Note: the PDK is modified. The flow below ran on ASAP7 with modified .lib files, in which the cells' delays, pin capacitances and power were randomly rescaled. The results are therefore not those of the original ASAP7. The other PDK files (.lef, .gds, wire RC) are unchanged.

==> src/rtl/keypad_scanner.sv <==
// 4x4 matrix keypad scanner: walks the columns active-low, debounces one key
// and presents its column/row code with an active-low valid strobe.
//
// state    | meaning
// SCAN     | stepping through columns, looking for any low row
// DEBOUNCE | column frozen, counting consecutive ticks with the candidate row low
// HOLD     | key accepted, codes valid, waiting for the row to go high
// RELEASE  | counting consecutive ticks with the held row high
module keypad_scanner #(
  parameter int SCAN_DIV   = 27000,
  parameter int DEBOUNCE_N = 10
) (
  input  logic       clk,
  input  logic       rst,
  input  logic [3:0] fila_i,
  output logic [3:0] columna_o,
  output logic [1:0] dato_codc_o,
  output logic [1:0] dato_codf_o,
  output logic       dato_listo_o,
  output logic       tecla_pulso_o
);

  localparam int TW = $clog2(SCAN_DIV);
  localparam int DW = $clog2(DEBOUNCE_N + 1);
  localparam logic [TW-1:0] TICK_LAST = TW'(SCAN_DIV - 1);
  localparam logic [DW-1:0] DB_LAST   = DW'(DEBOUNCE_N);
  localparam logic [DW-1:0] DB_ONE    = DW'(1);

  typedef enum logic [1:0] {SCAN, DEBOUNCE, HOLD, RELEASE} state_t;

  state_t        state;
  logic [3:0]    sync_1, fs;
  logic [TW-1:0] tick_cnt;
  logic          tick;
  logic [DW-1:0] db_cnt, db_next;
  logic          db_done, db_first_done;
  logic [1:0]    col_idx, cand_col, cand_row, row_code;
  logic          hit, cand_low;

  always_ff @(posedge clk) begin
    if (!rst) begin
      sync_1 <= 4'b1111;
      fs     <= 4'b1111;
    end else begin
      sync_1 <= fila_i;
      fs     <= sync_1;
    end
  end

  assign tick = (tick_cnt == TICK_LAST);

  always_ff @(posedge clk) begin
    if (!rst)      tick_cnt <= '0;
    else if (tick) tick_cnt <= '0;
    else           tick_cnt <= tick_cnt + TW'(1);
  end

  // Lowest-numbered low row wins when several rows are pulled down.
  always_comb begin
    row_code = 2'd0;
    for (int i = 3; i >= 0; i--) begin
      if (!fs[i]) row_code = 2'(i);
    end
  end

  assign hit           = ~&fs;
  assign cand_low      = ~fs[cand_row];
  assign db_next       = db_cnt + DB_ONE;
  assign db_done       = (db_next == DB_LAST);
  assign db_first_done = (DB_ONE == DB_LAST);

  always_ff @(posedge clk) begin
    if (!rst) begin
      state         <= SCAN;
      col_idx       <= 2'd0;
      columna_o     <= 4'b1110;
      cand_col      <= 2'd0;
      cand_row      <= 2'd0;
      db_cnt        <= '0;
      dato_codc_o   <= 2'd0;
      dato_codf_o   <= 2'd0;
      dato_listo_o  <= 1'b1;
      tecla_pulso_o <= 1'b0;
    end else begin
      tecla_pulso_o <= 1'b0;
      if (tick) begin
        unique case (state)
          SCAN: begin
            if (hit) begin
              cand_col <= col_idx;
              cand_row <= row_code;
              if (db_first_done) begin
                state         <= HOLD;
                db_cnt        <= '0;
                dato_codc_o   <= col_idx;
                dato_codf_o   <= row_code;
                dato_listo_o  <= 1'b0;
                tecla_pulso_o <= 1'b1;
              end else begin
                state  <= DEBOUNCE;
                db_cnt <= DB_ONE;
              end
            end else begin
              col_idx   <= col_idx + 2'd1;
              columna_o <= {columna_o[2:0], columna_o[3]};
            end
          end
          DEBOUNCE: begin
            if (hit && row_code == cand_row) begin
              if (db_done) begin
                state         <= HOLD;
                db_cnt        <= '0;
                dato_codc_o   <= cand_col;
                dato_codf_o   <= cand_row;
                dato_listo_o  <= 1'b0;
                tecla_pulso_o <= 1'b1;
              end else begin
                db_cnt <= db_next;
              end
            end else begin
              state     <= SCAN;
              db_cnt    <= '0;
              col_idx   <= col_idx + 2'd1;
              columna_o <= {columna_o[2:0], columna_o[3]};
            end
          end
          HOLD: begin
            if (!cand_low) begin
              if (db_first_done) begin
                state        <= SCAN;
                db_cnt       <= '0;
                dato_listo_o <= 1'b1;
                col_idx      <= col_idx + 2'd1;
                columna_o    <= {columna_o[2:0], columna_o[3]};
              end else begin
                state  <= RELEASE;
                db_cnt <= DB_ONE;
              end
            end
          end
          RELEASE: begin
            if (!cand_low) begin
              if (db_done) begin
                state        <= SCAN;
                db_cnt       <= '0;
                dato_listo_o <= 1'b1;
                col_idx      <= col_idx + 2'd1;
                columna_o    <= {columna_o[2:0], columna_o[3]};
              end else begin
                db_cnt <= db_next;
              end
            end else begin
              state  <= HOLD;
              db_cnt <= '0;
            end
          end
          default: state <= SCAN;
        endcase
      end
    end
  end

endmodule
==> config.mk <==
export PLATFORM = asap7
export DESIGN_NAME = keypad_scanner
export DESIGN_NICKNAME = d
export VERILOG_FILES = /design/src/rtl/keypad_scanner.sv
export SDC_FILE = /design/constraint.sdc
export NUM_CORES = 1
export LEC_CHECK = 0
export ABC_AREA = 1
export BC_NLDM_LIB_FILES = /design/modified/asap7sc7p5t_AO_RVT_FF_nldm_211120.lib /design/modified/asap7sc7p5t_INVBUF_RVT_FF_nldm_220122.lib /design/modified/asap7sc7p5t_OA_RVT_FF_nldm_211120.lib /design/modified/asap7sc7p5t_SIMPLE_RVT_FF_nldm_211120.lib /design/modified/asap7sc7p5t_SEQ_RVT_FF_nldm_220123.lib
export BUFFER_PORTS_ARGS = -buffer_cell BUFx2_ASAP7_75t_R
export CAP_MARGIN = 20
export CORE_ASPECT_RATIO = 0.7
export CORE_MARGIN = 1.2
export CORE_UTILIZATION = 30
export CORNER = BC
export CTS_CLUSTER_DIAMETER = 25
export DETAILED_ROUTE_END_ITERATION = 16
export GPL_TIMING_DRIVEN = 0
export PLACE_DENSITY = 0.57
export SKIP_CTS_REPAIR_TIMING = 1
export SYNTH_ARGS = -nofsm -noshare
export SYNTH_HDL_FRONTEND = slang
export SYNTH_SLANG_ARGS = --single-unit
==> constraint.sdc <==
# times in ps, capacitances in fF
create_clock -name clk -period 134 [get_ports clk]
set_input_delay 26.8 -clock clk [delete_from_list [all_inputs] [get_ports clk]]
set_output_delay 26.8 -clock clk [all_outputs]
set_load 5 [all_outputs]
==> asap7_excerpts/config.mk <==
# Some lines of asap7/config.mk
# A value set with ?= is a default, which the design's own settings replace.
export DONT_USE_CELLS          = *x1p*_ASAP7* *xp*_ASAP7*
export DONT_USE_CELLS          += SDF* ICG*
export PLACE_DENSITY ?= 0.60
export MIN_ROUTING_LAYER       ?= M2
export MIN_CLK_ROUTING_LAYER   ?= M4
export MAX_ROUTING_LAYER       ?= M7
==> asap7_excerpts/tech.lef <==
# Some lines of asap7/lef/asap7_tech_1x_201209.lef
LAYER M1
  TYPE ROUTING ;
  DIRECTION VERTICAL ;
  PITCH 0.036 ;
  WIDTH 0.018 ;
END M1
LAYER M2
  TYPE ROUTING ;
  DIRECTION HORIZONTAL ;
  WIDTH 0.018 ;
  PITCH 0.045 0.036 ;
END M2
LAYER M3
  TYPE ROUTING ;
  DIRECTION VERTICAL ;
  PITCH 0.036 ;
  WIDTH 0.018 ;
END M3
LAYER M4
  TYPE ROUTING ;
  DIRECTION HORIZONTAL ;
  PITCH 0.048 ;
  WIDTH 0.024 ;
END M4
LAYER M5
  TYPE ROUTING ;
  DIRECTION VERTICAL ;
  PITCH 0.048 ;
  WIDTH 0.024 ;
END M5
LAYER M6
  TYPE ROUTING ;
  DIRECTION HORIZONTAL ;
  PITCH 0.064 ;
  WIDTH 0.032 ;
END M6
LAYER M7
  TYPE ROUTING ;
  DIRECTION VERTICAL ;
  PITCH 0.064 ;
  WIDTH 0.032 ;
  TYPE ROUTING ;
  DIRECTION VERTICAL ;
END M7
# Some lines of asap7/lef/asap7sc7p5t_28_R_1x_220121a.lef
SITE asap7sc7p5t
  CLASS CORE ;
  SIZE 0.054 BY 0.270 ;
END asap7sc7p5t
==> asap7_excerpts/setRC.tcl <==
# Some lines of asap7/setRC.tcl
# Resistance in kohm and capacitance in fF, per um of wire. Final timing uses extracted values instead.
set_layer_rc -layer M2 -resistance 4.62311E-02 -capacitance 1.84542E-01
set_layer_rc -layer M3 -resistance 3.63251E-02 -capacitance 1.53955E-01
set_layer_rc -layer M4 -resistance 2.03083E-02 -capacitance 1.89434E-01
set_layer_rc -layer M5 -resistance 1.93005E-02 -capacitance 1.71593E-01
set_layer_rc -layer M6 -resistance 1.18619E-02 -capacitance 1.76146E-01
set_layer_rc -layer M7 -resistance 1.25311E-02 -capacitance 1.47030E-01
set_wire_rc -signal -resistance 3.23151E-02 -capacitance 1.73323E-01
set_wire_rc -clock -resistance 5.13971E-02 -capacitance 1.44549E-01
==> asap7_excerpts/modified/cells.lib <==
/* modified .lib (not the original values) */
/* An excerpt, not the whole library; the values are the modified ones that the flow read. Cells:
   for some kinds of gate, the type with the most instances after synthesis of the first run. Some
   cells of the worst setup path after layout of the first run are included. Some of that path's
   arcs have their delay table, with only the index points near the path's slews and loads. Further
   tables are examples, with their first few index points only. Units and nominal conditions, the
   same in each file, are given once. Everything else is left out. */
/* /design/modified/asap7sc7p5t_AO_RVT_FF_nldm_211120.lib (modified) */
library (asap7sc7p5t_AO_RVT_FF_nldm_211120) {
  delay_model : table_lookup;
  capacitive_load_unit (1,ff);
  leakage_power_unit : "1pW";
  time_unit : "1ps";
  voltage_unit : "1V";
  nom_voltage : 0.77;
  lu_table_template (delay_template_7x7_x1) {
    variable_1 : input_net_transition;
    variable_2 : total_output_net_capacitance;
  }
  cell (AO21x1_ASAP7_75t_R) {
    area : 0.08748;
    leakage_power () {
      value : 64.7919;
    }
    pin (Y) {
      direction : output;
      function : "(A1 * A2) + (B)";
      max_capacitance : 46.08;
      timing () {
        related_pin : "A1";
        timing_sense : positive_unate;
        timing_type : combinational;
        cell_rise (delay_template_7x7_x1) {
          index_1 ("5, 10, 20");
          index_2 ("0.72, 1.44, 2.88");
          values ( \
            "12.6747, 15.0129, 19.201", \
            "13.5772, 15.9192, 20.1017", \
            "15.0714, 17.4562, 21.6833" \
          );
        }
      }
    }
    pin (A1) {
      direction : input;
      capacitance : 0.81221;
    }
    pin (A2) {
      direction : input;
      capacitance : 0.830767;
    }
    pin (B) {
      direction : input;
      capacitance : 0.831147;
    }
  }
}
/* /design/modified/asap7sc7p5t_INVBUF_RVT_FF_nldm_220122.lib (modified) */
library (asap7sc7p5t_INVBUF_RVT_FF_nldm_211120) {
  lu_table_template (delay_template_7x7_x1) {
    variable_1 : input_net_transition;
    variable_2 : total_output_net_capacitance;
  }
  cell (BUFx6f_ASAP7_75t_R) {
    area : 0.1458;
    leakage_power () {
      value : 195.697;
    }
    pin (Y) {
      direction : output;
      function : "A";
      max_capacitance : 184.32;
      timing () {
        related_pin : "A";
        timing_sense : positive_unate;
        timing_type : combinational;
        cell_fall (delay_template_7x7_x1) {
          index_1 ("5, 10, 20");
          index_2 ("11.52, 23.04");
          values ( \
            "16.3544, 21.3135", \
            "18.0999, 23.049", \
            "21.2109, 26.1573" \
          );
        }
      }
    }
    pin (A) {
      direction : input;
      capacitance : 1.66645;
    }
  }
  cell (INVx1_ASAP7_75t_R) {
    area : 0.04374;
    leakage_power () {
      value : 25.7668;
    }
    pin (Y) {
      direction : output;
      function : "!A";
      max_capacitance : 46.08;
      timing () {
        related_pin : "A";
        timing_sense : negative_unate;
        timing_type : combinational;
        cell_rise (delay_template_7x7_x1) {
          index_1 ("5, 10");
          index_2 ("0.72, 1.44");
          values ( \
            "3.55216, 4.90282", \
            "4.56302, 6.05296" \
          );
        }
      }
    }
    pin (A) {
      direction : input;
      capacitance : 0.731576;
    }
  }
}
/* /design/modified/asap7sc7p5t_OA_RVT_FF_nldm_211120.lib (modified) */
library (asap7sc7p5t_OA_RVT_FF_nldm_211120) {
  lu_table_template (delay_template_7x7_x1) {
    variable_1 : input_net_transition;
    variable_2 : total_output_net_capacitance;
  }
  power_lut_template (power_template_7x7_x1) {
    variable_1 : input_transition_time;
    variable_2 : total_output_net_capacitance;
  }
  cell (OAI21x1_ASAP7_75t_R) {
    area : 0.11664;
    leakage_power () {
      value : 94.3218;
    }
    pin (Y) {
      direction : output;
      function : "(!A1 * !A2) + (!B)";
      max_capacitance : 46.08;
      timing () {
        related_pin : "A2";
        timing_sense : negative_unate;
        timing_type : combinational;
        cell_fall (delay_template_7x7_x1) {
          index_1 ("5, 10, 20");
          index_2 ("0.72, 1.44");
          values ( \
            "4.54412, 5.64271", \
            "5.20952, 6.38093", \
            "6.19051, 7.51411" \
          );
        }
      }
      internal_power () {
        related_pin : "B";
        when : "(!A1 * A2)";
        rise_power (power_template_7x7_x1) {
          index_1 ("5, 10");
          index_2 ("0.72, 1.44, 2.88");
          values ( \
            "0.251065, 0.25592, 0.262672", \
            "0.245249, 0.248179, 0.254368" \
          );
        }
      }
    }
    pin (A1) {
      direction : input;
      capacitance : 1.49944;
    }
    pin (A2) {
      direction : input;
      capacitance : 1.30549;
    }
    pin (B) {
      direction : input;
      capacitance : 1.66846;
    }
  }
}
/* /design/modified/asap7sc7p5t_SIMPLE_RVT_FF_nldm_211120.lib (modified) */
library (asap7sc7p5t_SIMPLE_RVT_FF_nldm_250407) {
  lu_table_template (delay_template_7x7) {
    variable_1 : input_net_transition;
    variable_2 : total_output_net_capacitance;
  }
  power_lut_template (power_template_7x7) {
    variable_1 : input_transition_time;
    variable_2 : total_output_net_capacitance;
  }
  cell (AND3x1_ASAP7_75t_R) {
    area : 0.08748;
    cell_leakage_power : 61.903;
    leakage_power () {
      value : 61.903;
    }
    pin (Y) {
      direction : output;
      function : "(A * B * C)";
      max_capacitance : 46.08;
      timing () {
        related_pin : "A";
        timing_sense : positive_unate;
        timing_type : combinational;
        cell_fall (delay_template_7x7) {
          index_1 ("5, 10");
          index_2 ("1.44, 2.88, 5.76");
          values ( \
            "10.1102, 13.0055, 18.5897", \
            "11.4405, 14.3497, 19.9358" \
          );
        }
      }
    }
    pin (A) {
      direction : input;
      capacitance : 0.614123;
    }
    pin (B) {
      direction : input;
      capacitance : 0.5757;
    }
    pin (C) {
      direction : input;
      capacitance : 0.606692;
    }
  }
  cell (NAND2x1_ASAP7_75t_R) {
    area : 0.08748;
    cell_leakage_power : 37.2416;
    leakage_power () {
      value : 37.2416;
    }
    pin (Y) {
      direction : output;
      function : "(!A) + (!B)";
      max_capacitance : 46.08;
      internal_power () {
        related_pin : "B";
        rise_power (power_template_7x7) {
          index_1 ("5, 10, 20");
          index_2 ("0.72, 1.44");
          values ( \
            "0.217553, 0.237856", \
            "0.198421, 0.216036", \
            "0.191658, 0.202196" \
          );
        }
      }
    }
    pin (A) {
      direction : input;
      capacitance : 1.3703;
    }
    pin (B) {
      direction : input;
      capacitance : 1.3723;
    }
  }
  cell (NAND2x2_ASAP7_75t_R) {
    area : 0.1458;
    pin (Y) {
      direction : output;
      function : "(!A) + (!B)";
      max_capacitance : 92.16;
      timing () {
        related_pin : "B";
        timing_sense : negative_unate;
        timing_type : combinational;
        cell_rise (delay_template_7x7) {
          index_1 ("5, 10, 20, 40, 80");
          index_2 ("1.44, 2.88, 5.76");
          values ( \
            "4.37636, 5.82532, 8.57884", \
            "5.46685, 6.92891, 9.69553", \
            "7.01751, 8.94571, 12.0184", \
            "9.29478, 11.8011, 15.8343", \
            "12.7005, 16.0068, 21.3025" \
          );
        }
      }
    }
    pin (A) {
      direction : input;
      capacitance : 2.66584;
    }
    pin (B) {
      direction : input;
      capacitance : 2.82164;
    }
  }
  cell (NOR2x1_ASAP7_75t_R) {
    area : 0.08748;
    cell_leakage_power : 32.5698;
    leakage_power () {
      value : 32.5698;
    }
    pin (Y) {
      direction : output;
      function : "(!A * !B)";
      max_capacitance : 46.08;
    }
    pin (A) {
      direction : input;
      capacitance : 1.03497;
    }
    pin (B) {
      direction : input;
      capacitance : 1.04898;
    }
  }
  cell (NOR2x2_ASAP7_75t_R) {
    area : 0.1458;
    pin (Y) {
      direction : output;
      function : "(!A * !B)";
      max_capacitance : 92.16;
      timing () {
        related_pin : "A";
        timing_sense : negative_unate;
        timing_type : combinational;
        cell_fall (delay_template_7x7) {
          index_1 ("10, 20, 40");
          index_2 ("2.88, 5.76");
          values ( \
            "10.3671, 13.8846", \
            "13.1502, 17.0568", \
            "16.9766, 22.0455" \
          );
        }
      }
    }
    pin (A) {
      direction : input;
      capacitance : 2.00289;
    }
    pin (B) {
      direction : input;
      capacitance : 2.11525;
    }
  }
  cell (OR3x1_ASAP7_75t_R) {
    area : 0.08748;
    cell_leakage_power : 54.605;
    leakage_power () {
      value : 54.605;
    }
    pin (Y) {
      direction : output;
      function : "(A) + (B) + (C)";
      max_capacitance : 46.08;
      timing () {
        related_pin : "A";
        timing_sense : positive_unate;
        timing_type : combinational;
        cell_rise (delay_template_7x7) {
          index_1 ("5, 10, 20");
          index_2 ("0.72, 1.44");
          values ( \
            "8.68741, 10.4975", \
            "9.91121, 11.7236", \
            "11.5828, 13.4213" \
          );
        }
      }
    }
    pin (A) {
      direction : input;
      capacitance : 0.758286;
    }
    pin (B) {
      direction : input;
      capacitance : 0.711297;
    }
    pin (C) {
      direction : input;
      capacitance : 0.749671;
    }
  }
  cell (XOR2x2_ASAP7_75t_R) {
    area : 0.16038;
    cell_leakage_power : 119.867;
    leakage_power () {
      value : 119.867;
    }
    pin (Y) {
      direction : output;
      function : "(A * !B) + (!A * B)";
      max_capacitance : 92.16;
      timing () {
        related_pin : "A";
        timing_sense : non_unate;
        timing_type : combinational;
        cell_rise (delay_template_7x7) {
          index_1 ("5, 10, 20");
          index_2 ("1.44, 2.88");
          values ( \
            "26.2874, 29.2294", \
            "27.9572, 30.9039", \
            "30.8613, 33.8104" \
          );
        }
      }
    }
    pin (A) {
      direction : input;
      capacitance : 0.946035;
    }
    pin (B) {
      direction : input;
      capacitance : 1.02765;
    }
  }
}
/* /design/modified/asap7sc7p5t_SEQ_RVT_FF_nldm_220123.lib (modified) */
library (asap7sc7p5t_SEQ_RVT_FF_nldm_220123) {
  lu_table_template (delay_template_7x7) {
    variable_1 : input_net_transition;
    variable_2 : total_output_net_capacitance;
  }
  power_lut_template (passive_power_template_7x1) {
    variable_1 : input_transition_time;
  }
  cell (DFFHQNx1_ASAP7_75t_R) {
    area : 0.2916;
    leakage_power () {
      value : 76.856;
    }
    pin (QN) {
      direction : output;
      function : "IQN";
      max_capacitance : 46.08;
      timing () {
        related_pin : "CLK";
        timing_sense : non_unate;
        timing_type : rising_edge;
        cell_rise (delay_template_7x7) {
          index_1 ("10, 20");
          index_2 ("2.88, 5.76");
          values ( \
            "30.8505, 37.2465", \
            "32.6695, 39.0522" \
          );
        }
      }
    }
    pin (CLK) {
      direction : input;
      capacitance : 0.50113;
      internal_power () {
        when : "(!D * !QN)";
        fall_power (passive_power_template_7x1) {
          index_1 ("5, 10, 20");
          values ( \
            "0.445262, 0.441668, 0.438469" \
          );
        }
      }
    }
    pin (D) {
      direction : input;
      capacitance : 0.596496;
    }
    ff (IQN,IQNN) {
      clocked_on : "CLK";
      next_state : "!D";
    }
  }
}
# results with the modified .lib
# [Use of the excerpt's cells after synthesis of the first run]
[synth_cells_by_type] lib_cell="INVx1" n=70 total_area_um2=3.062
[synth_cells_by_type] lib_cell="NAND2x1" n=60 total_area_um2=5.249
[synth_cells_by_type] lib_cell="DFFHQNx1" n=45 total_area_um2=13.122
[synth_cells_by_type] lib_cell="OAI21x1" n=29 total_area_um2=3.383
[synth_cells_by_type] lib_cell="NOR2x1" n=22 total_area_um2=1.925
[synth_cells_by_type] lib_cell="AND3x1" n=14 total_area_um2=1.225
[synth_cells_by_type] lib_cell="NOR2x2" n=11 total_area_um2=1.604
[synth_cells_by_type] lib_cell="NAND2x2" n=9 total_area_um2=1.312
[synth_cells_by_type] lib_cell="AO21x1" n=5 total_area_um2=0.437
[synth_cells_by_type] lib_cell="BUFx6f" n=4 total_area_um2=0.583
[synth_cells_by_type] lib_cell="XOR2x2" n=2 total_area_um2=0.321
[synth_cells_by_type] lib_cell="OR3x1" n=2 total_area_um2=0.175
[synth_cells_by_type] lib_cell="types not in the excerpt (15)" n=62 total_area_um2=7.450
[synth_cells_by_type] lib_cell="all cells" n=335 total_area_um2=39.847

# [Worst setup path after layout of the first run, arc by arc]
# Extracted parasitics: loads include the wires, and delays are computed at the effective capacitance, not at the whole load.
[layout_path_start] path_type="reg-to-reg" launch_clk_at_ps=43.5
[layout_path_arcs] lib_cell="DFFHQNx1" arc="CLK->QN" edges="rise->rise" wire_delay_in_ps=0.0 input_slew_ps=18.2 output_load_fF=4.21 arc_delay_ps=35.1 t_out_ps=78.6
[layout_path_arcs] lib_cell="NOR2x2" arc="A->Y" edges="rise->fall" wire_delay_in_ps=0.4 input_slew_ps=24.2 output_load_fF=5.62 arc_delay_ps=17.7 t_out_ps=96.7
[layout_path_arcs] lib_cell="NAND2x2" arc="B->Y" edges="fall->rise" wire_delay_in_ps=0.6 input_slew_ps=21.9 output_load_fF=5.63 arc_delay_ps=12.1 t_out_ps=109.3
[layout_path_arcs] lib_cell="INVx2" arc="A->Y" edges="rise->fall" wire_delay_in_ps=0.4 input_slew_ps=16.3 output_load_fF=3.00 arc_delay_ps=6.2 t_out_ps=116.0
[layout_path_arcs] lib_cell="NAND2x2" arc="B->Y" edges="fall->rise" wire_delay_in_ps=0.3 input_slew_ps=8.1 output_load_fF=4.42 arc_delay_ps=7.8 t_out_ps=124.1
[layout_path_arcs] lib_cell="INVx2" arc="A->Y" edges="rise->fall" wire_delay_in_ps=0.5 input_slew_ps=13.7 output_load_fF=2.30 arc_delay_ps=5.1 t_out_ps=129.7
[layout_path_arcs] lib_cell="AND3x1" arc="A->Y" edges="fall->fall" wire_delay_in_ps=0.1 input_slew_ps=6.4 output_load_fF=1.84 arc_delay_ps=11.2 t_out_ps=141.0
[layout_path_arcs] lib_cell="BUFx6f" arc="A->Y" edges="fall->fall" wire_delay_in_ps=0.2 input_slew_ps=9.8 output_load_fF=15.10 arc_delay_ps=18.6 t_out_ps=159.8
[layout_path_arcs] lib_cell="NAND3x2" arc="B->Y" edges="fall->rise" wire_delay_in_ps=2.2 input_slew_ps=19.1 output_load_fF=3.57 arc_delay_ps=11.7 t_out_ps=173.7
[layout_path_arcs] lib_cell="NAND2x1" arc="A->Y" edges="rise->fall" wire_delay_in_ps=0.5 input_slew_ps=18.5 output_load_fF=0.80 arc_delay_ps=5.3 t_out_ps=179.4
[layout_path_arcs] lib_cell="INVx1" arc="A->Y" edges="fall->rise" wire_delay_in_ps=0.1 input_slew_ps=6.1 output_load_fF=1.38 arc_delay_ps=5.0 t_out_ps=184.4
[layout_path_arcs] lib_cell="OAI21x1" arc="A2->Y" edges="rise->fall" wire_delay_in_ps=0.1 input_slew_ps=7.1 output_load_fF=0.75 arc_delay_ps=4.9 t_out_ps=189.4
[layout_path_arcs] lib_cell="INVx1" arc="A->Y" edges="fall->rise" wire_delay_in_ps=0.0 input_slew_ps=6.9 output_load_fF=0.64 arc_delay_ps=3.8 t_out_ps=193.2
[layout_path_end] arrival_time_ps=193.3 required_ps=173.3 setup_slack_ps=-19.9

# results with the modified .lib
==> out/summary.txt, run 1 <==
Util after Layout = 0.384
Initial DRC count = 45
R2R depth = 12
Status = complete, but fails checks
P_leak = 23.8 nW
Sequential cell area = 13.2 sq um
First-pass GRT wire length = 1000 um
Yosys top cell by area = DFFHQNx1
Post-DR vias/cell = 5.48
Routing usage on M3 = 0.0638
WP data required = 173 ps
Setup TNS = -385 ps
Worst R2R Setup Slack = -20 ps
CTS tree = built
Clock sinks = 45
Area of the die = 195 sq um
Num rows = 35
Yosys cell types = 27
DRC errors left = 0
RSZ-0062 raised after global routing = true
Worst Skew = 3.25 ps
# IOs = 16
Most crowded layer after global routing = M2
Rel. slew slack = 0.832
Top cell type's share of synthesized area = 0.329
Hold Startpoint = fila_i[0]
Fin worst setup slack = -19.9 ps
Area of the mapped netlist = 39.8 sq um
Global Route Usage Sum = 0.0388
Final Hold Fails = 0
M4 Usage GRT = 0.0168
Antenna cell count = 0
VDD IR-drop max = 6.62 mV
Max-cap violations = 0
CP Max Fanout = 5
Register bit count reported by yosys = 45
Worst-Margin Slew = 53.7 ps
Fraction of layout cells with a size suffix above 1 = 0.392
Most common cell in the netlist = INVx1
Post-synthesis sequential area ratio = 0.329
Synth async-reset ratio = 0
R2R Path End = tick_cnt[12]
Final GP Congestion = 0.505
H-tree Lvls = 2
Max Root-Sink Buffers = 2
CP Launch Type = register
Number of port buffers = 14
Fillcell total = 627
Yosys warnings = 1
Kind of critical path = register to register
Worst-Skew Late Latency = 45 ps
Core area = 130 sq um
DP HPWL = 471 um
Cells on Worst Hold Path = 4
Failing checks = setup timing
Initial Util = 0.307
Wire per inst = 1.34 um
Grt M2 use = 0.103
Fin crit share = 1.15
Number of global-route vias before repair = 2278
Max Slew Vio Count = 0
Vias = 2593
Remaining Overflow, GRT = 0
Largest net degree at the start of global routing = 14
Die X = 16.2 um
Syn_nets = 341
CTS clock-pin slew for the worst setup and hold paths = 18 ps
Worst r2r src = tick_cnt[0]
Minimum clock period = 154 ps
Die Span Y = 12.0 um
Largest cells by area after synthesis = DFFHQNx1, NAND2x1, NAND3x1
Min-Delay Endpoint = sync_1[0]
Routed WL = 633 um
Mean post-synth cell area = 0.119 sq um
TritonCTS buffer count = 5
Power density cells = 13400 nW/um^2
Crit-path max cell delay = 35 ps
Hold Crit Class = primary input to register
Fin cells = 473
CTS Root Cell = BUFx4
Area occupied by multi-input gates = 23.5 sq um
Crit path cell chain = NOR2x2 > NAND2x2 > INVx2 > NAND2x2 > INVx2 > AND3x1 > BUFx6f > NAND3x2 > NAND2x1 > INVx1 > OAI21x1 > INVx1
Fmax = 6500 MHz
Slowest cell on crit path = DFFHQNx1
Commonest cells in the synthesized netlist = INVx1, NAND2x1, DFFHQNx1, OAI21x1, NAND3x1
CP Capture Type = register
Placed cell count = 419
Final nets = 408
Final setup violation count = 34
Top_reg_cell synth = DFFHQNx1
Routed Antenna Nets = 0
WP data arrival = 193 ps
Syn-to-layout area delta = 24.9%
1st-pass router iterations = 3
Cells after synthesis = 335
state kept, by name (all words and copies together) (netlist names):
| signal | count |
|---|---|
| cand_col | 2 |
| cand_row | 2 |
| col_idx | 2 |
| columna_o | 4 |
| dato_codc_o | 2 |
| dato_codf_o | 2 |
| dato_listo_o | 1 |
| db_cnt | 4 |
| fs | 4 |
| state | 2 |
| sync_1 | 4 |
| tecla_pulso_o | 1 |
| tick_cnt | 15 |
metal layers:
| metal | up-vias | routed length [um] |
|---|---|---|
| M7 | - | 0 |
| M6 | 0 | 0 |
| M5 | 0 | 10 |
| M4 | 16 | 35 |
| M3 | 57 | 278 |
| M2 | 1380 | 309 |
| M1 | 1140 | - |
worst max-delay path: cells and delay by family (launching register included):
kind,cells,cell delay [ps]
simple gates,6,66
buf+inv,5,39
flops,1,35
compound gates,1,5
final cells by class:
cell class                      instances  area share
Sequential cell                        45       0.266
Clock buffer                            7      0.0132
Tap cell                               70      0.0410
Inverter                               84      0.0835
Multi-Input combinational cell        198       0.472
Timing Repair Buffer                   60       0.105
Clock inverter                          1     0.00176
Buffer                                  8      0.0176
cells by family (layout without fill, tap and decap cells):
group / Yosys count / count (layout) / synth area share
xor gates and xnor gates: 2 / 2 / 0.00805
AOI/OAI and AO/OA: 41 / 41 / 0.117
buffers and inverters: 92 / 160 / 0.122
DFF: 45 / 45 / 0.329
and+or+nand+nor: 155 / 155 / 0.424
stage by stage:
| stage | total power, W | instance area [sq um] | hold slack (ps) | worst slack [ps] |
|---|---|---|---|---|
| after CTS | 0.000661 | 44.5 | -9.78 | -26.7 |
| final | 0.000667 | 49.8 | 3.59 | -19.9 |
| after global routing | 0.000692 | 49.8 | 2.25 | -25.9 |
| after global placement | 0.000386 | 43.8 | 21.6 | -26.7 |
| after detailed placement | 0.000386 | 43.8 | 21.7 | -28.7 |
| after floorplan | 0.000379 | 40.7 | 21.5 | -18.6 |
power by group:
| part | internal [W] | switching [W] | total (W) |
|---|---|---|---|
| clock network | 0.000110 | 0.000169 | 0.000279 |
| registers | 0.000310 | 0.00000683 | 0.000317 |
| logic | 0.0000252 | 0.0000465 | 0.0000717 |
| total | 0.000445 | 0.000222 | 0.000667 |
layout by cell type (no fill, tap or decap), types with 5 or more instances in the layout:
cell type and n:
NOR2x1 17, BUFx4 5, AND3x1 14, BUFx6f 8, INVx2 19, AO21x1 5, INVx1 59, BUFx2 22
NAND2x1 55, OAI21x1 29, DFFHQNx2 7, NOR2x2 16, NAND3x1 20, BUFx3 40, DFFHQNx1 38, NAND2x2 14
how the worst max path moves through the flow:
stage,start,to,slack (ps)
2_1_floorplan,db_cnt[0],col_idx[0],-19
3_3_place_gp,db_cnt[0],col_idx[0],-27
3_5_place_dp,db_cnt[0],columna_o[0],-29
4_1_cts,db_cnt[0],columna_o[0],-27
5_1_grt,tick_cnt[0],tick_cnt[12],-26
6_report,tick_cnt[0],tick_cnt[12],-20
(Power assumes the default switching activity.)
==> run 2, diff against run 1 <==
ABC_AREA = not set   (was 1)
# results with the modified .lib
==> out/summary.txt, run 2 <==
Status = complete, but fails checks
Failing checks = setup timing
Mean post-synth cell area = 0.128 sq um (+7.6%)
Commonest cells in the synthesized netlist = DFFHQNx1, INVx1, NAND2x1, AND2x2, OR3x1
Top_reg_cell synth = DFFHQNx1
Area of the mapped netlist = 31.2 sq um (-22%)
Fin cells = 355 (-25%)
CTS clock-pin slew for the worst setup and hold paths = 20 ps (+2 ps)
Max reg flops = 15 (unchanged)
1st-pass router iterations = 4 (+1)
CTS Root Cell = BUFx4
Fin worst setup slack = -69.2 ps (-49.2 ps)
Die Span Y = 10.9 um (-9.2%)
CP Launch Type = register
RSZ-0062 raised after global routing = true
TritonCTS buffer count = 5 (unchanged)
Top cell type's share of synthesized area = 0.420 (+0.0909)
Placed inst area = 34.5 sq um (-21%)
Hold Crit Class = primary input to register
Num rows = 31 (-11%)
Core area = 102 sq um (-22%)
Largest cells by area after synthesis = DFFHQNx1, NAND2x1, AND2x2
Max Root-Sink Buffers = 2 (unchanged)
WL M4 = 33 um (-5.7%)
# IOs = 16 (unchanged)
Worst-Skew Late Latency = 45 ps (about the same)
Final Hold Fails = 0 (unchanged)
Commonest cells after routing, fill and taps aside = DFFHQNx1, INVx1, NAND2x1
Max-cap violations = 0 (unchanged)
Syn_nets = 250 (-27%)
Yosys top cell by area = DFFHQNx1
Kind of critical path = register to register
Register bit count reported by yosys = 45 (unchanged)
Fmax = 4920 MHz (-24%)
Largest net degree at the start of global routing = 15 (+1)
Syn-to-layout area delta = 21.9%
Routed WL = 546 um (-14%)
Clock sinks = 45 (unchanged)
R2R Path End = tick_cnt[14]
Most common cell in the netlist = DFFHQNx1
Yosys cell types = 28 (+3.7%)
Number of global-route vias before repair = 1880 (-17%)
Rel. slew slack = 0.838 (+0.00597)
CTS tree = built
R2R depth = 6 (-6)
Most common cell after layout, fill and taps aside = DFFHQNx1
Worst hold slack = 7.70 ps (+4.12 ps)
Final nets = 298 (-27%)
Fraction of layout cells with a size suffix above 1 = 0.440 (+0.0482)
Routed Antenna Nets = 0 (unchanged)
Worst-Margin Slew = 51.8 ps (-1.91 ps)
CP Capture Type = register
Area of the die = 160 sq um (-18%)
Beginning of the critical path = tick_cnt[1]
Post-synthesis sequential area ratio = 0.420 (+0.0909)
Remaining Overflow, GRT = 0 (unchanged)
DRC errors left = 0 (unchanged)
H-tree Lvls = 2 (unchanged)
Worst r2r src = tick_cnt[1]
Post-DR vias/cell = 6.06 (+10%)
Antenna cell count = 0 (unchanged)
CP Max Fanout = 5 (unchanged)
Yosys warnings = 1 (unchanged)
Worst Skew = 3.44 ps (+0.193 ps)
Minimum clock period = 203 ps (+49.2 ps)
Synth async-reset ratio = 0 (unchanged)
WP data required = 176 ps (+3 ps)
First-pass GRT wire length = 850 um (-15%)
Fin area = 38.1 sq um (-23%)
Wire per inst = 1.54 um (+15%)
VDD IR-drop max = 4.90 mV (-26%)
Biggest register = tick_cnt
Number of port buffers = 15 (+1)
Setup crit end = tick_cnt[14]
Initial DRC count = 38 (-16%)
Initial Util = 0.307 (-0.000329)
Fin crit share = 1.52 (+0.367)
Max Slew Vio Count = 0 (unchanged)
Placed cell count = 321 (-23%)
Wl on M2 = 264 um (-15%)
Die X = 14.6 um (-9.8%)
Worst R2R Setup Slack = -69 ps (-49 ps)
P_leak = 19.5 nW (-18%)
DP HPWL = 391 um (-17%)
Final GP Congestion = 0.530 (+4.9%)
DR WL M3 = 234 um (-16%)
Power density cells = 17000 nW/um^2 (+27%)
Cells after synthesis = 244 (-27%)
Final setup violation count = 32 (-5.9%)
WP data arrival = 245 ps (+52 ps)
Util after Layout = 0.374 (-0.00955)
Global Route Usage Sum = 0.0417 (+0.00293)
Vias = 2150 (-17%)
[run 2: cell count changes after synthesis, sizes merged, moves of 16 or more]
cell,before,now
NOR2,33,9
AND2,3,19
NAND3,24,0
INV,84,31
OAI21,29,3
NAND2,69,25
[run 2: logic make-up (layout without fill, tap and decap cells)]
| group | count (synthesis) | in the layout | synth area share |
|---|---|---|---|
| xor gates and xnor gates | 2 | 2 | 0.0103 |
| AOI/OAI and AO/OA | 46 | 46 | 0.179 |
| buffers and inverters | 37 | 86 | 0.0574 |
| DFF | 45 | 45 | 0.420 |
| and+or+nand+nor | 114 | 114 | 0.333 |
[run 2: stage by stage]
| step | total power (W) | TNS, ps | setup slack [ps] |
|---|---|---|---|
| global placement | 0.000374 | -1303 | -82.0 |
| floorplan | 0.000365 | -1000 | -72.3 |
| finish | 0.000646 | -1277 | -69.2 |
| CTS | 0.000646 | -1296 | -79.1 |
| global route | 0.000671 | -1379 | -72.7 |
| detailed placement | 0.000374 | -1302 | -82.0 |
[run 2: worst max-delay path: stages (launching register included)]
cell and delay, ps:
DFFHQNx1 34, OR5x1 39, OR5x1 38, OR4x1 28, OR3x1 21, XOR2x2 28, AND2x4 11
[run 2: area by class of cell]
type                            count  area, sq um
Timing Repair Buffer               41         3.37
Clock inverter                      2        0.160
Multi-Input combinational cell    162         17.0
Tap cell                           62         1.81
Clock buffer                        6        0.583
Fill cell                         484         63.6
Buffer                              6        0.598
Sequential cell                    45         13.2
Inverter                           31         1.36
[run 2: worst min-delay path by stage]
stage                    from     endpoint  cells past startpoint
finish                    rst  tick_cnt[4]                      3
global route              rst  tick_cnt[3]                      3
CTS                 fila_i[3]    sync_1[3]                      2
detailed placement  sync_1[3]        fs[3]                      1
global placement    sync_1[2]        fs[2]                      1
floorplan           sync_1[2]        fs[2]                      1
[run 2: per-layer routing]
layer,global-route usage,part of all wire,vias to the layer above
M5,0.0150,0.026,0
M2,0.105,0.48,1137
M7,0,0,-
M3,0.0673,0.43,72
M6,0,0,0
M4,0.0194,0.060,13
M1,-,-,928
[run 2: report_power, final]
group	internal [W]	total [W]	switching [W]
registers	0.000311	0.000319	0.00000839
logic	0.0000215	0.0000510	0.0000294
clock network	0.000103	0.000276	0.000172
total	0.000436	0.000646	0.000210
==> run 3, diff against run 2 <==
ABC_AREA = 1   (was not set)
CORE_MARGIN = 2.5   (was 1.2)
RECOVER_POWER = 50   (was not set)
# results with the modified .lib
==> out/summary.txt, run 3 (synthesis gave the netlist of run 1 again) <==
Status = complete, but fails checks
Failing checks = setup timing
Core area = 126 sq um (+24%)
Fmax = 6450 MHz (+31%)
# IOs = 16 (unchanged)
Slowest cell on crit path = DFFHQNx2
Clock sinks = 45 (unchanged)
Max reg flops = 15 (unchanged)
Initial DRC count = 64 (+68%)
Sw Ratio = 0.346 (+0.0205)
Remaining Overflow, GRT = 0 (unchanged)
Hold Startpoint = fila_i[0]
Logic pwr share = 0.109 (+0.030)
Largest net degree at the start of global routing = 15 (unchanged)
Worst Skew = 3.32 ps (-0.118 ps)
R2R depth = 12 (+6)
Die Span Y = 14.6 um (+34%)
Worst R2R Setup Slack = -21 ps (+48 ps)
Biggest register = tick_cnt
Max-cap violations = 0 (unchanged)
Hold Crit Class = primary input to register
P_leak = 23.3 nW (+19%)
TritonCTS buffer count = 5 (unchanged)
Min-Delay Endpoint = sync_1[0]
Syn-to-layout area delta = 23.9%
H-tree Lvls = 2 (unchanged)
Internal Power = 0.000431 W (-1.1%)
Max Root-Sink Buffers = 2 (unchanged)
Area of the die = 275 sq um (+72%)
Crit path cell chain = NOR2x2 > NAND2x2 > INVx2 > NAND2x2 > INVx2 > AND3x1 > BUFx6f > NAND3x2 > NAND2x1 > INVx1 > OAI21x1 > INVx1
Fin worst setup slack = -20.9 ps (+48.2 ps)
Vias = 2539 (+18%)
Placed inst area = 43.7 sq um (+27%)
Fin cells = 467 (+32%)
Worst r2r src = tick_cnt[0]
CP Capture Type = register
Worst-Margin Slew = 57.9 ps (+6.15 ps)
DP HPWL = 522 um (+33%)
Setup TNS = -478 ps (+799 ps)
Wire per inst = 1.44 um (-6.3%)
First-pass GRT wire length = 1040 um (+22%)
Final Hold Fails = 0 (unchanged)
Routed Antenna Nets = 0 (unchanged)
CP Max Fanout = 5 (unchanged)
1st-pass router iterations = 2 (-2)
CTS tree = built
Pre-CTS setup slack = -28.3 ps (+53.7 ps)
Fraction of layout cells with a size suffix above 1 = 0.396 (-0.0443)
Most common cell after layout, fill and taps aside = INVx1
Routed WL = 673 um (+23%)
Kind of critical path = register to register
WP data required = 174 ps (-2 ps)
Final GP Congestion = 0.519 (-2.2%)
Most crowded layer after global routing = M2
Crit-path max cell delay = 35 ps (-5 ps)
Placed cell count = 417 (+30%)
Cells on Worst Hold Path = 4 (+1)
Fillcell total = 589 (+22%)
WP data arrival = 195 ps (-50 ps)
M4 Usage GRT = 0.0129 (-0.00648)
Rel. slew slack = 0.819 (-0.0192)
Initial Util = 0.316 (+0.00937)
Die X = 18.8 um (+29%)
Worst-Skew Late Latency = 46 ps (about the same)
Global Route Usage Sum = 0.0294 (-0.0123)
Clk network pwr share = 0.409 (-0.018)
Grt M2 use = 0.0738 (-0.0309)
Net load switching power = 0.000228 W (+8.4%)
R2R Path End = tick_cnt[12]
Number of port buffers = 14 (-1)
Antenna cell count = 0 (unchanged)
VDD IR-drop max = 3.88 mV (-21%)
Fin area = 49.4 sq um (+30%)
Flop pwr share = 0.481 (-0.013)
CTS Root Cell = BUFx4
CTS clock-pin slew for the worst setup and hold paths = 20 ps (about the same)
Minimum clock period = 155 ps (-48.2 ps)
Post-DR vias/cell = 5.44 (-10%)
CP Launch Type = register
Power density cells = 13400 nW/um^2 (-21%)
Number of global-route vias before repair = 2204 (+17%)
Commonest cells after routing, fill and taps aside = INVx1, NAND2x1, BUFx3
Fin crit share = 1.16 (-0.360)
Routing usage on M3 = 0.0495 (-0.0178)
Final nets = 404 (+36%)
DRC errors left = 0 (unchanged)
Max Slew Vio Count = 0 (unchanged)
RSZ-0062 raised after global routing = true
Final setup violation count = 33 (+3.1%)
Num rows = 34 (+9.7%)
==> run 3: worst max path at each step <==
stage | startpoint | end | slack, ps
2_1_floorplan | db_cnt[0] | col_idx[0] | -19
3_3_place_gp | db_cnt[0] | col_idx[0] | -27
3_5_place_dp | db_cnt[0] | col_idx[0] | -28
4_1_cts | cand_row[0] | state[0] | -27
5_1_grt | tick_cnt[0] | tick_cnt[12] | -27
6_report | tick_cnt[0] | tick_cnt[12] | -21
==> run 3: layer usage <==
layer,part of all wire,wire (um)
M2,0.48,324
M7,0,0
M4,0.049,33
M5,0.024,16
M3,0.44,299
M6,0,0
==> run 3: area by class of cell <==
class / instances / area (sq um) / share of cell area
tap: 68 / 1.98 / 0.0402
inverter: 84 / 4.17 / 0.0845
timing repair buffer: 56 / 4.93 / 0.0999
buffer: 8 / 0.875 / 0.0177
sequential: 45 / 13.3 / 0.269
multi-input combinational: 198 / 23.4 / 0.475
clock buffer: 5 / 0.510 / 0.0103
clock inverter: 3 / 0.204 / 0.00414
==> run 3: per-stage QoR <==
step	hold WS [ps]	total power (W)	utilization
floorplan	21.5	0.000379	-
global placement	21.6	0.000386	0.347
detailed placement	21.7	0.000386	0.347
CTS	-11.3	0.000654	0.353
global route	0.478	0.000687	0.392
finish	2.27	0.000659	0.392
==> run 3: worst max-delay path, delay by kind of cell (launching register included) <==
kind | cells | cell delay [ps]
AND/OR/NAND/NOR | 6 | 65
buffers and inverters | 5 | 39
flip-flops | 1 | 35
AO/OA/AOI/OAI | 1 | 5
==> run 3: power groups by stage <==
stage / Sequential, W / Combinational, W / Clock, W
finish: 0.000317 / 0.0000721 / 0.000270
global route: 0.000317 / 0.0000758 / 0.000294
CTS: 0.000317 / 0.0000571 / 0.000280
detailed placement: 0.000329 / 0.0000570 / 0
global placement: 0.000329 / 0.0000566 / 0
floorplan: 0.000329 / 0.0000496 / 0
